### src/rtl/pc_seq_pkg.sv
// Shared types and helpers for the PC sequencer: FSM state encoding and
// the alignment-bit count derived from the instruction size.
package pc_seq_pkg;

    typedef enum logic [1:0] {
        BOOT   = 2'd0,
        RUN    = 2'd1,
        HALTED = 2'd2
    } pc_state_e;

    // Number of PC low bits that are always zero for a given instruction size.
    function automatic int align_bits(input int instr_bytes);
        return $clog2(instr_bytes);
    endfunction

endpackage

### src/rtl/pc_redirect_arb.sv
// Combinational redirect arbiter: exception beats branch, the chosen target is
// aligned to the instruction size and a misaligned request is flagged.
module pc_redirect_arb
    import pc_seq_pkg::*;
#(
    parameter int WIDTH = 32,
    parameter int ALIGN = 2
) (
    input  logic             exc_valid,
    input  logic [WIDTH-1:0] exc_vector,
    input  logic             br_valid,
    input  logic [WIDTH-1:0] br_target,
    output logic             sel_valid,
    output logic [WIDTH-1:0] sel_target,
    output logic             sel_misalign
);

    localparam logic [WIDTH-1:0] LOW_MASK = (WIDTH'(1) << ALIGN) - WIDTH'(1);

    logic [WIDTH-1:0] raw_target;

    assign sel_valid    = exc_valid | br_valid;
    assign raw_target   = exc_valid ? exc_vector : br_target;
    assign sel_target   = raw_target & ~LOW_MASK;
    // Only meaningful when sel_valid; the top qualifies it before latching.
    assign sel_misalign = |(raw_target & LOW_MASK);

endmodule

### src/rtl/pc_sequencer.sv
// Fetch PC sequencer: valid/ready advance, prioritised redirects, stall and halt.
// Optional saturating redirect counter enabled by PC_SEQ_REDIRECT_CNT_EN.
module pc_sequencer
    import pc_seq_pkg::*;
#(
    parameter int               WIDTH        = 32,
    parameter int               INSTR_BYTES  = 4,
    parameter int               READ_AHEAD   = 2,
    parameter logic [WIDTH-1:0] RESET_VECTOR = '0
) (
    input  logic             clk,
    input  logic             reset,
    input  logic             stall,
    input  logic             halt,
    input  logic             fetch_ready,
    input  logic             br_valid,
    input  logic [WIDTH-1:0] br_target,
    input  logic             exc_valid,
    input  logic [WIDTH-1:0] exc_vector,
    output logic [WIDTH-1:0] pc,
    output logic             fetch_valid,
    output logic [WIDTH-1:0] pc_plus,
    output logic [WIDTH-1:0] pc_read,
    output logic             redirect_taken,
    output logic             misalign_err,
`ifdef PC_SEQ_REDIRECT_CNT_EN
    output logic [15:0]      redirect_cnt,
`endif
    output logic [1:0]       fsm_state
);

    localparam int ALIGN = align_bits(INSTR_BYTES);

    pc_state_e        state, state_nxt;
    logic [WIDTH-1:0] pc_nxt;
    logic             sel_valid;
    logic [WIDTH-1:0] sel_target;
    logic             sel_misalign;
    logic             advance;

    pc_redirect_arb #(
        .WIDTH (WIDTH),
        .ALIGN (ALIGN)
    ) u_arb (
        .exc_valid    (exc_valid),
        .exc_vector   (exc_vector),
        .br_valid     (br_valid),
        .br_target    (br_target),
        .sel_valid    (sel_valid),
        .sel_target   (sel_target),
        .sel_misalign (sel_misalign)
    );

    // Adds wrap modulo 2^WIDTH by construction.
    assign pc_plus = pc + WIDTH'(INSTR_BYTES);
    assign pc_read = pc + WIDTH'(READ_AHEAD * INSTR_BYTES);

    assign advance = fetch_valid & fetch_ready & ~stall;

    // NOTE: sequential state uses non-blocking assignments so every register
    // samples the pre-edge values regardless of process ordering.
    always_ff @(posedge clk or negedge reset) begin
        if (!reset) begin
            state <= BOOT;
        end else begin
            state <= state_nxt;
        end
    end

    // NOTE: give every combinationally assigned signal a default first so no
    // path leaves it unassigned and a latch is inferred.
    always_comb begin
        state_nxt = state;
        if (sel_valid) begin
            state_nxt = RUN;
        end else if (!stall) begin
            unique case (state)
                BOOT:    state_nxt = RUN;
                RUN:     state_nxt = halt ? HALTED : RUN;
                HALTED:  state_nxt = halt ? HALTED : RUN;
                default: state_nxt = BOOT;
            endcase
        end
    end

    always_comb begin
        fetch_valid = (state == RUN);
        fsm_state   = state;
    end

    always_comb begin
        pc_nxt = pc;
        if (sel_valid) begin
            pc_nxt = sel_target;
        end else if (advance) begin
            pc_nxt = pc_plus;
        end
    end

    always_ff @(posedge clk or negedge reset) begin
        if (!reset) begin
            pc             <= RESET_VECTOR;
            redirect_taken <= 1'b0;
            misalign_err   <= 1'b0;
        end else begin
            pc             <= pc_nxt;
            redirect_taken <= sel_valid;
            misalign_err   <= misalign_err | (sel_valid & sel_misalign);
        end
    end

`ifdef PC_SEQ_REDIRECT_CNT_EN
    logic [15:0] cnt_q;

    always_ff @(posedge clk or negedge reset) begin
        if (!reset) begin
            cnt_q <= 16'd0;
        end else if (sel_valid && cnt_q != 16'hFFFF) begin
            cnt_q <= cnt_q + 16'd1;
        end
    end

    assign redirect_cnt = cnt_q;
`endif

endmodule

### config.mk
export PLATFORM = ihp-sg13g2
export DESIGN_NAME = pc_sequencer
export DESIGN_NICKNAME = d
export VERILOG_FILES = /design/src/rtl/pc_seq_pkg.sv /design/src/rtl/pc_redirect_arb.sv /design/src/rtl/pc_sequencer.sv
export SDC_FILE = /design/constraint.sdc
export NUM_CORES = 1
export LEC_CHECK = 0
export ABC_CLOCK_PERIOD_IN_PS = 1700
export BUFFER_PORTS_ARGS = -buffer_cell sg13g2_buf_1
export CORE_MARGIN = 22
export CORE_UTILIZATION = 38
export CTS_CLUSTER_DIAMETER = 200
export DETAILED_ROUTE_END_ITERATION = 7
export PLACE_DENSITY = 0.65
export SLEW_MARGIN = 15
export SYNTH_ARGS = -nofsm -noshare
export SYNTH_HDL_FRONTEND = slang
export SYNTH_SLANG_ARGS = --single-unit
### constraint.sdc
create_clock -name clk -period 1.7 [get_ports clk]
set_clock_uncertainty 0.1 [all_clocks]
set_input_delay 0.17 -clock clk [delete_from_list [all_inputs] [get_ports clk]]
set_output_delay 0.17 -clock clk [all_outputs]
set_load 0.02 [all_outputs]
==> flow_metrics.env, run 1 <==
export IMPL_status="complete, but fails checks"
export IMPL_violations="setup timing"
export IMPL_crit_arrival_ns=1.45
export IMPL_cts_buffer_depth=2
export IMPL_drv_fanout=0
export IMPL_setup_viol=1
export IMPL_min_path_type="in2reg"
export IMPL_synth_mux_area_fraction_pct=0.615
export IMPL_synth_comb_area_leader="simple AND/OR/NAND/NOR gates"
export IMPL_grt_start_max_net_pins=9
export IMPL_h_tree_depth=3
export IMPL_path_clk_slew_ns=0.04
export IMPL_fin_setup_tns_ns=-0.0193
export IMPL_grt_antenna_before_repair=0
export IMPL_grt_pass1_wl_um=28000
export IMPL_vias_per_cell=5.78
export IMPL_synth_ff_type="dfrbpq_1"
export IMPL_multi_input_area_mm2=0.00368
export IMPL_worstMarginPinSlew_ns=0.339
export IMPL_drt_total_wl_um=19300
export IMPL_worst_slack_ns=-0.0193
export IMPL_drtPass1Iterations=4
export IMPL_cp_max_fo=5
export IMPL_dp_slack_ns=0.0826
export IMPL_fin_crit_sh_pct=101
export IMPL_drtAntennaViolNets=0
export IMPL_cts_hold_fix_buffers=0
export IMPL_pin_count=172
export IMPL_hold_viol=0
export IMPL_nFillCells=933
export IMPL_die_y_um=169
export IMPL_max_slew_margin_pct=86.5
export IMPL_cts_root_buffer="buf_4"
export IMPL_rsz0062_at_grt="true"
export IMPL_synth_seq_cells=34
export IMPL_place_area_mm2=0.00713
export IMPL_crit_family="simple AND/OR/NAND/NOR gates"
export IMPL_syn_inst=459
export IMPL_clock_latency_ns=0.23
export IMPL_drc_errors=0
export IMPL_die_area_mm2=0.0284
export IMPL_area_growth_pct=33.3
export IMPL_hpwl_um=15800
export IMPL_path_cells="nand4_1 -> buf_2 -> nor3_2 -> buf_2 -> nand3_1 -> nor2_1 -> xor2_1 -> buf_2"
export IMPL_holdWs_ns=0.0131
export IMPL_slew_violations=0
export IMPL_track_usage_pct=8.85
export IMPL_crit_top_cell="buf_2"
export IMPL_synthXorXnorAreaFrac_pct=15.0
export IMPL_avgSynthCellArea_um2=12.9
export IMPL_nets=772
export IMPL_drv_cap=0
export IMPL_ir_drop_uv=4600
export IMPL_synth_cell_types=31
export IMPL_cpPeakStageDelay_ns=0.19
export IMPL_required_ns=1.43
export IMPL_synth_compound_area_share_pct=18.3
export IMPL_cp_end_kind="output pin"
export IMPL_ys_seq_area_share_pct=28.2
export IMPL_n_tap_cell=0
export IMPL_first_iter_violations=238
export IMPL_fin_crit_ns=1.72
export IMPL_start_kind="flip-flop"
export IMPL_p_per_area_mw_per_mm2=312
export IMPL_cts_tree="done"
export IMPL_fin_area_mm2=0.00787
export IMPL_max_freq_mhz=582
export IMPL_gp_congestion=0.610
export IMPL_route_vias_total=4074
export IMPL_numCtsBuffers=9
export IMPL_portBuffers=165
export IMPL_path_buf_inv=3
export IMPL_numClockSinks=34
export IMPL_grt_pass1_vias=3999
export IMPL_num_rows=32
export IMPL_start_util_pct=39.2
export IMPL_slowest_stage="dfrbpq_2"
export IMPL_syn_area_mm2=0.00590
export IMPL_core_mm2=0.0150
export IMPL_regArea_mm2=0.00169
export IMPL_die_w_um=169
export IMPL_antennaDiodeCount=0
export IMPL_worst_setup_path_type="reg2out"
export IMPL_ys_warn_count=1
export IMPL_drive_gt1_share_pct=13.6
export IMPL_leakage_uw=0.474
export IMPL_wl_per_cell_um=27.3
export IMPL_grt_overflow=0
export IMPL_yosys_area_share_simple_pct=27.3
## routing by layer
| metal | global-route usage [%] | wire [um] | vias to the layer above |
|---|---|---|---|
| Metal3 | 14.9 | 9080 | 105 |
| Metal2 | 20.9 | 9540 | 1891 |
| Metal4 | 0.287 | 647 | 0 |
| Metal1 | - | - | 2078 |
| Metal5 | 0 | 0 | - |
## metrics by stage
step	util, %	total power (uW)	std cells
2_1_floorplan	-	1730	464
3_3_place_gp	47.4	1990	642
3_5_place_dp	47.4	2010	642
4_1_cts	50.0	2420	679
5_1_grt	52.3	2570	705
6_report	52.3	2450	705
## area by class of cell
class | count | share of cell area (%)
multi-input combinational | 346 | 46.8
timing repair buffer | 280 | 27.4
sequential | 34 | 21.5
clock buffer | 9 | 1.66
inverter | 24 | 1.66
tie | 6 | 0.554
clock inverter | 6 | 0.415
## registers in the layout (all words and copies together) (netlist names)
name and flops:
pc 30, fsm_state 2, misalign_err 1, redirect_taken 1
## cell families after synthesis
group | count (synthesis)
flip-flops | 34
AND/OR/NAND/NOR | 176
other | 1
AO/OA/AOI/OAI | 107
XOR/XNOR | 61
buffers and inverters | 78
multiplexers | 2
## worst paths after layout
check	from	to	slack, ns	cells past startpoint
setup reg to reg	pc[19]	pc[25]	0.11	9
max in group asynchronous	reset	pc[22]	0.99	2
setup / recovery	pc[19]	pc_plus[30]	-0.02	8
hold / removal	exc_vector[4]	pc[4]	0.01	3
min in group asynchronous	reset	pc[16]	0.20	1
hold reg to reg	misalign_err	misalign_err	0.22	1
## worst min-delay path: cells and delay by family
family / cells / cell delay, ns
AOI/OAI and AO/OA: 1 / 0.05
buffers and inverters: 1 / 0.05
and+or+nand+nor: 1 / 0.04
## cells in the mapped netlist, types with 13 or more instances
cell type  number  area [um2]
xor2_1         16         232
dfrbpq_1       34        1670
nor2_1         22         160
o21ai_1        44         399
xnor2_1        45         653
buf_1          37         269
nand3_1        27         245
inv_1          24         131
nand2b_1       13         118
a21oi_1        17         154
nand2_1        44         319
nand4_1        20         218
a22oi_1        33         358
a21o_1         13         165
## layout by cell type, fill, tap and decap left out, types with 2 or more instances in the layout
| master | Yosys | layout |
|---|---|---|
| a21o_1 | 13 | 13 |
| a21oi_1 | 17 | 17 |
| a22oi_1 | 33 | 33 |
| and2_1 | 6 | 5 |
| and3_1 | 3 | 2 |
| and4_1 | 7 | 6 |
| buf_1 | 37 | 230 |
| buf_2 | 10 | 46 |
| buf_4 | 4 | 12 |
| dfrbpq_1 | 34 | 20 |
| dfrbpq_2 | 0 | 14 |
| inv_1 | 24 | 30 |
| mux2_1 | 2 | 2 |
| nand2_1 | 44 | 39 |
| nand2_2 | 0 | 5 |
| nand2b_1 | 13 | 13 |
| nand3_1 | 27 | 27 |
| nand4_1 | 20 | 20 |
| nor2_1 | 22 | 15 |
| nor2_2 | 2 | 9 |
| nor2b_1 | 8 | 8 |
| nor3_1 | 10 | 6 |
| nor3_2 | 1 | 5 |
| o21ai_1 | 44 | 44 |
| or2_1 | 7 | 7 |
| or4_1 | 3 | 3 |
| tielo | 1 | 6 |
| xnor2_1 | 45 | 45 |
| xor2_1 | 16 | 16 |
## power breakdown
group          switching [uW]  internal [uW]
registers                58.6           1160
logic                     522            299
clock network             204            204
## what timing repair did
| action | 4_1_cts | 5_1_grt |
|---|---|---|
| endpoints found under the setup margin | 30 | 42 |
| gates resized for setup | 15 | 61 |
| setup buffers | 22 | 26 |
| pin swaps | 13 | 25 |
Note: power is estimated with default switching activity, not from simulation.
==> run 2, diff against run 1 <==
CTS_CLUSTER_SIZE = 4   (was not set)
HOLD_SLACK_MARGIN = 0.05   (was not set)
==> run 2 against run 1 <==
The run still ends with setup timing unresolved; worst setup slack gained 0.018 ns; die area is the same; critical endpoint unchanged; largest power group unchanged; non-clock buffer count grew 6; clock power is essentially flat; hold slack gained 0.055 ns; fmax grew 1.0%; largest cell class unchanged.
==> flow_metrics.env, run 2 (same netlist as run 1, synthesis figures left out) <==
export IMPL_status="complete, but fails checks"
export IMPL_violations="setup timing"
export IMPL_grt_start_max_net_pins=9
export IMPL_gp_congestion=0.610
export IMPL_vias_per_cell=5.77
export IMPL_core_mm2=0.0150
export IMPL_worst_slack_ns=-0.00178
export IMPL_max_freq_mhz=588
export IMPL_hold_viol=0
export IMPL_slowest_stage="dfrbpq_2"
export IMPL_path_clk_slew_ns=0.04
export IMPL_fin_crit_ns=1.70
export IMPL_start_kind="flip-flop"
export IMPL_wl_per_cell_um=27.1
export IMPL_worstMarginPinSlew_ns=0.333
export IMPL_hpwl_um=15800
export IMPL_die_y_um=169
export IMPL_cp_end_kind="output pin"
export IMPL_ir_drop_uv=4620
export IMPL_max_slew_margin_pct=86.7
export IMPL_first_iter_violations=241
export IMPL_track_usage_pct=8.86
export IMPL_path_buf_inv=3
export IMPL_drt_total_wl_um=19300
export IMPL_metal4_length_um=893
export IMPL_drtAntennaViolNets=0
export IMPL_antennaDiodeCount=0
export IMPL_route_vias_total=4100
export IMPL_cpPeakStageDelay_ns=0.19
export IMPL_drc_errors=0
export IMPL_die_w_um=169
export IMPL_area_growth_pct=35.0
export IMPL_clock_latency_ns=0.23
export IMPL_rsz0062_at_grt="true"
export IMPL_regMostFlops="pc"
export IMPL_required_ns=1.43
export IMPL_grt_antenna_before_repair=0
export IMPL_portBuffers=165
export IMPL_h_tree_depth=3
export IMPL_crit_top_cell="buf_2"
export IMPL_cts_root_buffer="buf_4"
export IMPL_final_cell_mix="230 x buf_1, 46 x buf_2, 45 x xnor2_1, 44 x o21ai_1, 39 x nand2_1"
export IMPL_nFillCells=921
export IMPL_drive_gt1_share_pct=13.5
export IMPL_grt_overflow=0
export IMPL_die_area_mm2=0.0284
export IMPL_numClockSinks=34
export IMPL_grt_pass1_vias=4028
export IMPL_layout_commonest_cell="buf_1"
export IMPL_path_cells="nand4_1 -> buf_2 -> nor3_2 -> buf_2 -> nand3_1 -> nor2_1 -> xor2_1 -> buf_2"
export IMPL_hp_start="halt"
export IMPL_p_per_area_mw_per_mm2=309
export IMPL_drv_cap=0
export IMPL_worst_setup_path_type="reg2out"
export IMPL_metal3_length_um=9050
export IMPL_drtPass1Iterations=4
export IMPL_min_path_type="in2reg"
export IMPL_r2r_start="pc[21]"
export IMPL_drv_fanout=0
export IMPL_nets=778
export IMPL_slew_violations=0
export IMPL_pin_count=172
export IMPL_largest_reg_flops=30
export IMPL_dp_slack_ns=0.0826
export IMPL_startpoint="pc[21]"
export IMPL_crit_family="simple AND/OR/NAND/NOR gates"
export IMPL_fin_crit_sh_pct=100
export IMPL_cts_buffer_depth=2
export IMPL_p_total_uw=2460
export IMPL_wl_metal2_um=9330
export IMPL_grt_pass1_wl_um=28100
export IMPL_leakage_uw=0.472
export IMPL_cts_tree="done"
export IMPL_setup_viol=1
export IMPL_cp_max_fo=5
export IMPL_numCtsBuffers=9
export IMPL_num_rows=32
export IMPL_n_tap_cell=0
export IMPL_start_util_pct=39.2
export IMPL_crit_arrival_ns=1.43
==> run 2: cell types whose count changed in the layout (fill, tap and decap cells not counted), sizes merged <==
cell,delta
dlygate4sd3,+6
==> run 2: worst paths after layout <==
path / end / slack (ns) / cells past startpoint
max: pc_plus[30] / -0.002 / 8
min: fsm_state[1] / 0.07 / 3
max reg2reg: pc[25] / 0.13 / 9
min reg2reg: misalign_err / 0.22 / 1
max in group asynchronous: pc[22] / 0.99 / 2
min in group asynchronous: pc[16] / 0.20 / 1
==> run 2: timing repair <==
item,CTS,global route
setup endpoints to repair,30,42
hold endpoints to repair,4,1
setup buffers,22,26
resized for setup,15,61
pin swaps,13,25
hold buffers,4,2
==> run 2: layout make-up <==
| cell class | instances | area (um2) | share of cell area (%) |
|---|---|---|---|
| repair buffers | 286 | 2250 | 28.3 |
| clock buffers | 9 | 131 | 1.64 |
| multi-input cells | 346 | 3680 | 46.3 |
| inverters | 24 | 131 | 1.64 |
| clock inverters | 6 | 32.7 | 0.410 |
| flip-flops and latches | 34 | 1690 | 21.2 |
| tie cells | 6 | 43.5 | 0.547 |
==> run 2: layer usage <==
metal | share of wire [%] | up-vias | track usage, %
Metal1 | - | 2091 | -
Metal5 | 0 | - | 0
Metal4 | 4.6 | 0 | 0.287
Metal3 | 47 | 124 | 14.9
Metal2 | 48 | 1885 | 20.9
==> run 2: through the flow <==
stage	instances	hold WS, ns	TNS (ns)	area (um2)	utilization (%)
after floorplan	464	0.167	0	5930	-
after global placement	642	0.200	0	7130	47.4
after detailed placement	642	0.202	0	7130	47.4
after CTS	683	0.0500	0	7580	50.4
after global routing	711	0.0502	-1.54	7960	53.0
final	711	0.0680	-0.00178	7960	53.0
==> run 2: worst min-delay path, delay by kind of cell <==
| kind | cells | cell delay (ns) |
|---|---|---|
| buffers and inverters | 1 | 0.08 |
| AND/OR/NAND/NOR | 1 | 0.06 |
| AO/OA/AOI/OAI | 1 | 0.05 |
==> run 2: report_power, final <==
part / switching (uW) / internal (uW) / total (uW)
logic: 523 / 307 / 830
registers: 58.1 / 1160 / 1220
clock network: 202 / 204 / 407
total: 783 / 1670 / 2460
==> run 3, diff against run 2 <==
ABC_AREA = 1   (was not set)
CORE_ASPECT_RATIO = 1.5   (was not set)
PLACE_DENSITY = 0.67   (was 0.65)
==> run 3 against run 2 <==
The flow now finishes without violations; sequential power about the same; via count decreased by 8.2%; die area decreased by 8.0%; synthesized cell count decreased by 4.4%; clock-buffer cell count unchanged; largest cell class unchanged; highest routed layer unchanged.
==> flow_metrics.env, run 3 <==
export IMPL_status="complete, no violations"
export IMPL_r2r_start="pc[6]"
export IMPL_die_area_mm2=0.0262
export IMPL_dp_cells=631
export IMPL_nFillCells=859
export IMPL_path_clk_slew_ns=0.03
export IMPL_synth_cell_types=27
export IMPL_syn_inst=439
export IMPL_regMostFlops="pc"
export IMPL_final_cell_mix="228 x buf_1, 81 x nand2_1, 51 x inv_1, 39 x nand3_1, 38 x nor2_1"
export IMPL_cts_root_buffer="buf_8"
export IMPL_max_freq_mhz=612
export IMPL_yosysTopAreaCell="dfrbpq_1"
export IMPL_antennaDiodeCount=0
export IMPL_synth_seq_cells=34
export IMPL_required_ns=1.43
export IMPL_p_switching_uw=928
export IMPL_p_sw_share_pct=32.7
export IMPL_worstMarginPinSlew_ns=0.267
export IMPL_numCtsBuffers=9
export IMPL_synth_most_common_cell="nand2_1"
export IMPL_regArea_mm2=0.00169
export IMPL_pin_count=172
export IMPL_nets=746
export IMPL_h_tree_depth=3
export IMPL_gp_congestion=0.606
export IMPL_p_per_area_mw_per_mm2=390
export IMPL_drv_fanout=0
export IMPL_p_seq_share_pct=44.3
export IMPL_avgSynthCellArea_um2=11.9
export IMPL_reg2reg_to="pc[18]"
export IMPL_first_iter_violations=253
export IMPL_r2r_slack_ns=0.26
export IMPL_ys_seq_area_share_pct=32.0
export IMPL_start_kind="flip-flop"
export IMPL_internal_power_uw=1910
export IMPL_n_tap_cell=0
export IMPL_portBuffers=165
export IMPL_fin_cells=679
export IMPL_num_rows=37
export IMPL_crit_arrival_ns=1.36
export IMPL_ys_warn_count=1
export IMPL_synthXorXnorAreaFrac_pct=6.97
export IMPL_clock_latency_ns=0.17
export IMPL_holdWs_ns=0.0779
export IMPL_synth_mux_area_fraction_pct=0.348
export IMPL_drv_cap=0
export IMPL_cts_tree="done"
export IMPL_wl_per_cell_um=26.7
export IMPL_cp_end_kind="output pin"
export IMPL_cts_hold_fix_buffers=0
export IMPL_synth_ff_type="dfrbpq_1"
export IMPL_vias_per_cell=5.54
export IMPL_pwr_share_clk_pct=22.8
export IMPL_max_slew_margin_pct=89.4
export IMPL_fin_crit_ns=1.63
export IMPL_worst_setup_path_type="reg2out"
export IMPL_setup_viol=0
export IMPL_yosysTopAreaCellShare_pct=32.0
export IMPL_synthTopCellsByArea="dfrbpq_1 32%, nand2_1 12%, nand3_1 6.8%"
export IMPL_numClockSinks=34
export IMPL_grt_antenna_before_repair=0
export IMPL_leakage_uw=0.396
export IMPL_slew_violations=0
export IMPL_path_cells="nand2_1 -> nor2_2 -> nand2_2 -> nor2_2 -> buf_8 -> nand3b_1 -> xnor2_1 -> nand2_1 -> and2_1 -> buf_2"
export IMPL_synth_commonest_cells="86 x nand2_1, 49 x inv_1, 45 x nor2_1, 39 x nand3_1, 34 x dfrbpq_1"
export IMPL_synth_compound_area_share_pct=13.7
export IMPL_slowest_stage="dfrbpq_1"
export IMPL_grt_start_max_net_pins=9
export IMPL_cp_max_fo=4
export IMPL_area_growth_pct=39.5
export IMPL_hpwl_um=15000
export IMPL_drtAntennaViolNets=0
export IMPL_ir_drop_uv=4580
export IMPL_route_vias_total=3764
export IMPL_drive_gt1_share_pct=11.2
export IMPL_reg2reg_depth=11
export IMPL_cpPeakStageDelay_ns=0.21
export IMPL_combPwrFrac_pct=33.0
export IMPL_largest_reg_flops=30
export IMPL_core_mm2=0.0133
export IMPL_drt_total_wl_um=18100
export IMPL_die_y_um=187
export IMPL_grt_pass1_vias=3577
export IMPL_syn_area_mm2=0.00521
export IMPL_layout_commonest_cell="buf_1"
export IMPL_fin_crit_sh_pct=96.1
export IMPL_yosys_area_share_simple_pct=36.8
export IMPL_start_util_pct=39.2
export IMPL_drc_errors=0
export IMPL_hold_viol=0
export IMPL_grt_overflow=0
export IMPL_die_w_um=140
export IMPL_multi_input_area_mm2=0.00311
export IMPL_synth_comb_area_leader="simple AND/OR/NAND/NOR gates"
export IMPL_min_path_type="in2async"
export IMPL_drtPass1Iterations=4
export IMPL_cts_buffer_depth=2
export IMPL_track_usage_pct=9.15
export IMPL_grt_pass1_wl_um=25900
export IMPL_rsz0062_at_grt="true"
-- run 3: repair_timing --
item,CTS,global route
setup endpoints to repair,15,29
gates resized for setup,10,41
setup buffers,12,21
pin swaps,7,19
gates cloned,0,0
-- run 3: cell type report --
type                            count  share of cell area (%)
Clock buffer                        9                    2.92
Tie cell                            6                   0.599
Multi-Input combinational cell    326                    42.8
Inverter                           52                    4.12
Clock inverter                      6                   0.450
Sequential cell                    34                    23.2
Timing Repair Buffer              246                    25.9
-- run 3: power groups by stage --
| stage | sequential [uW] | combinational, uW | clock, uW |
|---|---|---|---|
| 2_1_floorplan | 1290 | 487 | 0 |
| 3_3_place_gp | 1240 | 874 | 0 |
| 3_5_place_dp | 1250 | 877 | 0 |
| 4_1_cts | 1240 | 889 | 662 |
| 5_1_grt | 1260 | 1020 | 696 |
| 6_report | 1250 | 934 | 645 |
-- run 3: metal layers --
metal	wire length (um)	GRT usage [%]	share of wire, %
Metal2	10100	25.1	56
Metal3	7110	12.7	39
Metal5	0	0	0
Metal4	942	0.229	5.2
-- run 3: cell families after synthesis --
family	Yosys count
AOI/OAI and AO/OA	66
xor gates and xnor gates	25
buffers and inverters	78
DFF	34
muxes	1
other	1
and+or+nand+nor	234
-- run 3: worst max-delay path by stage --
stage	from	to	slack, ns
2_1_floorplan	pc[3]	pc[18]	0.15
3_3_place_gp	pc[4]	pc_plus[17]	0.14
3_5_place_dp	pc[4]	pc_plus[17]	0.07
4_1_cts	pc[8]	pc_plus[31]	-0.009
5_1_grt	pc[4]	pc_plus[30]	-0.07
6_report	pc[6]	pc_plus[28]	0.07
-- run 3: stage by stage --
stage | TNS [ns] | utilization (%) | worst slack (ns) | instance area (um2) | total power, uW
floorplan | 0 | - | 0.146 | 5250 | 1780
global placement | 0 | 49.4 | 0.137 | 6560 | 2120
detailed placement | 0 | 49.4 | 0.0711 | 6560 | 2130
CTS | -0.0233 | 52.3 | -0.00904 | 6960 | 2790
global route | -0.649 | 54.7 | -0.0702 | 7260 | 2980
finish | 0 | 54.7 | 0.0665 | 7260 | 2830
-- run 3: worst max-delay path, delay by kind of cell, from the launching register on --
| kind | cells | cell delay, ns |
|---|---|---|
| buffers and inverters | 2 | 0.19 |
| AND/OR/NAND/NOR | 7 | 0.66 |
| flip-flops | 1 | 0.21 |
| XOR/XNOR | 1 | 0.12 |
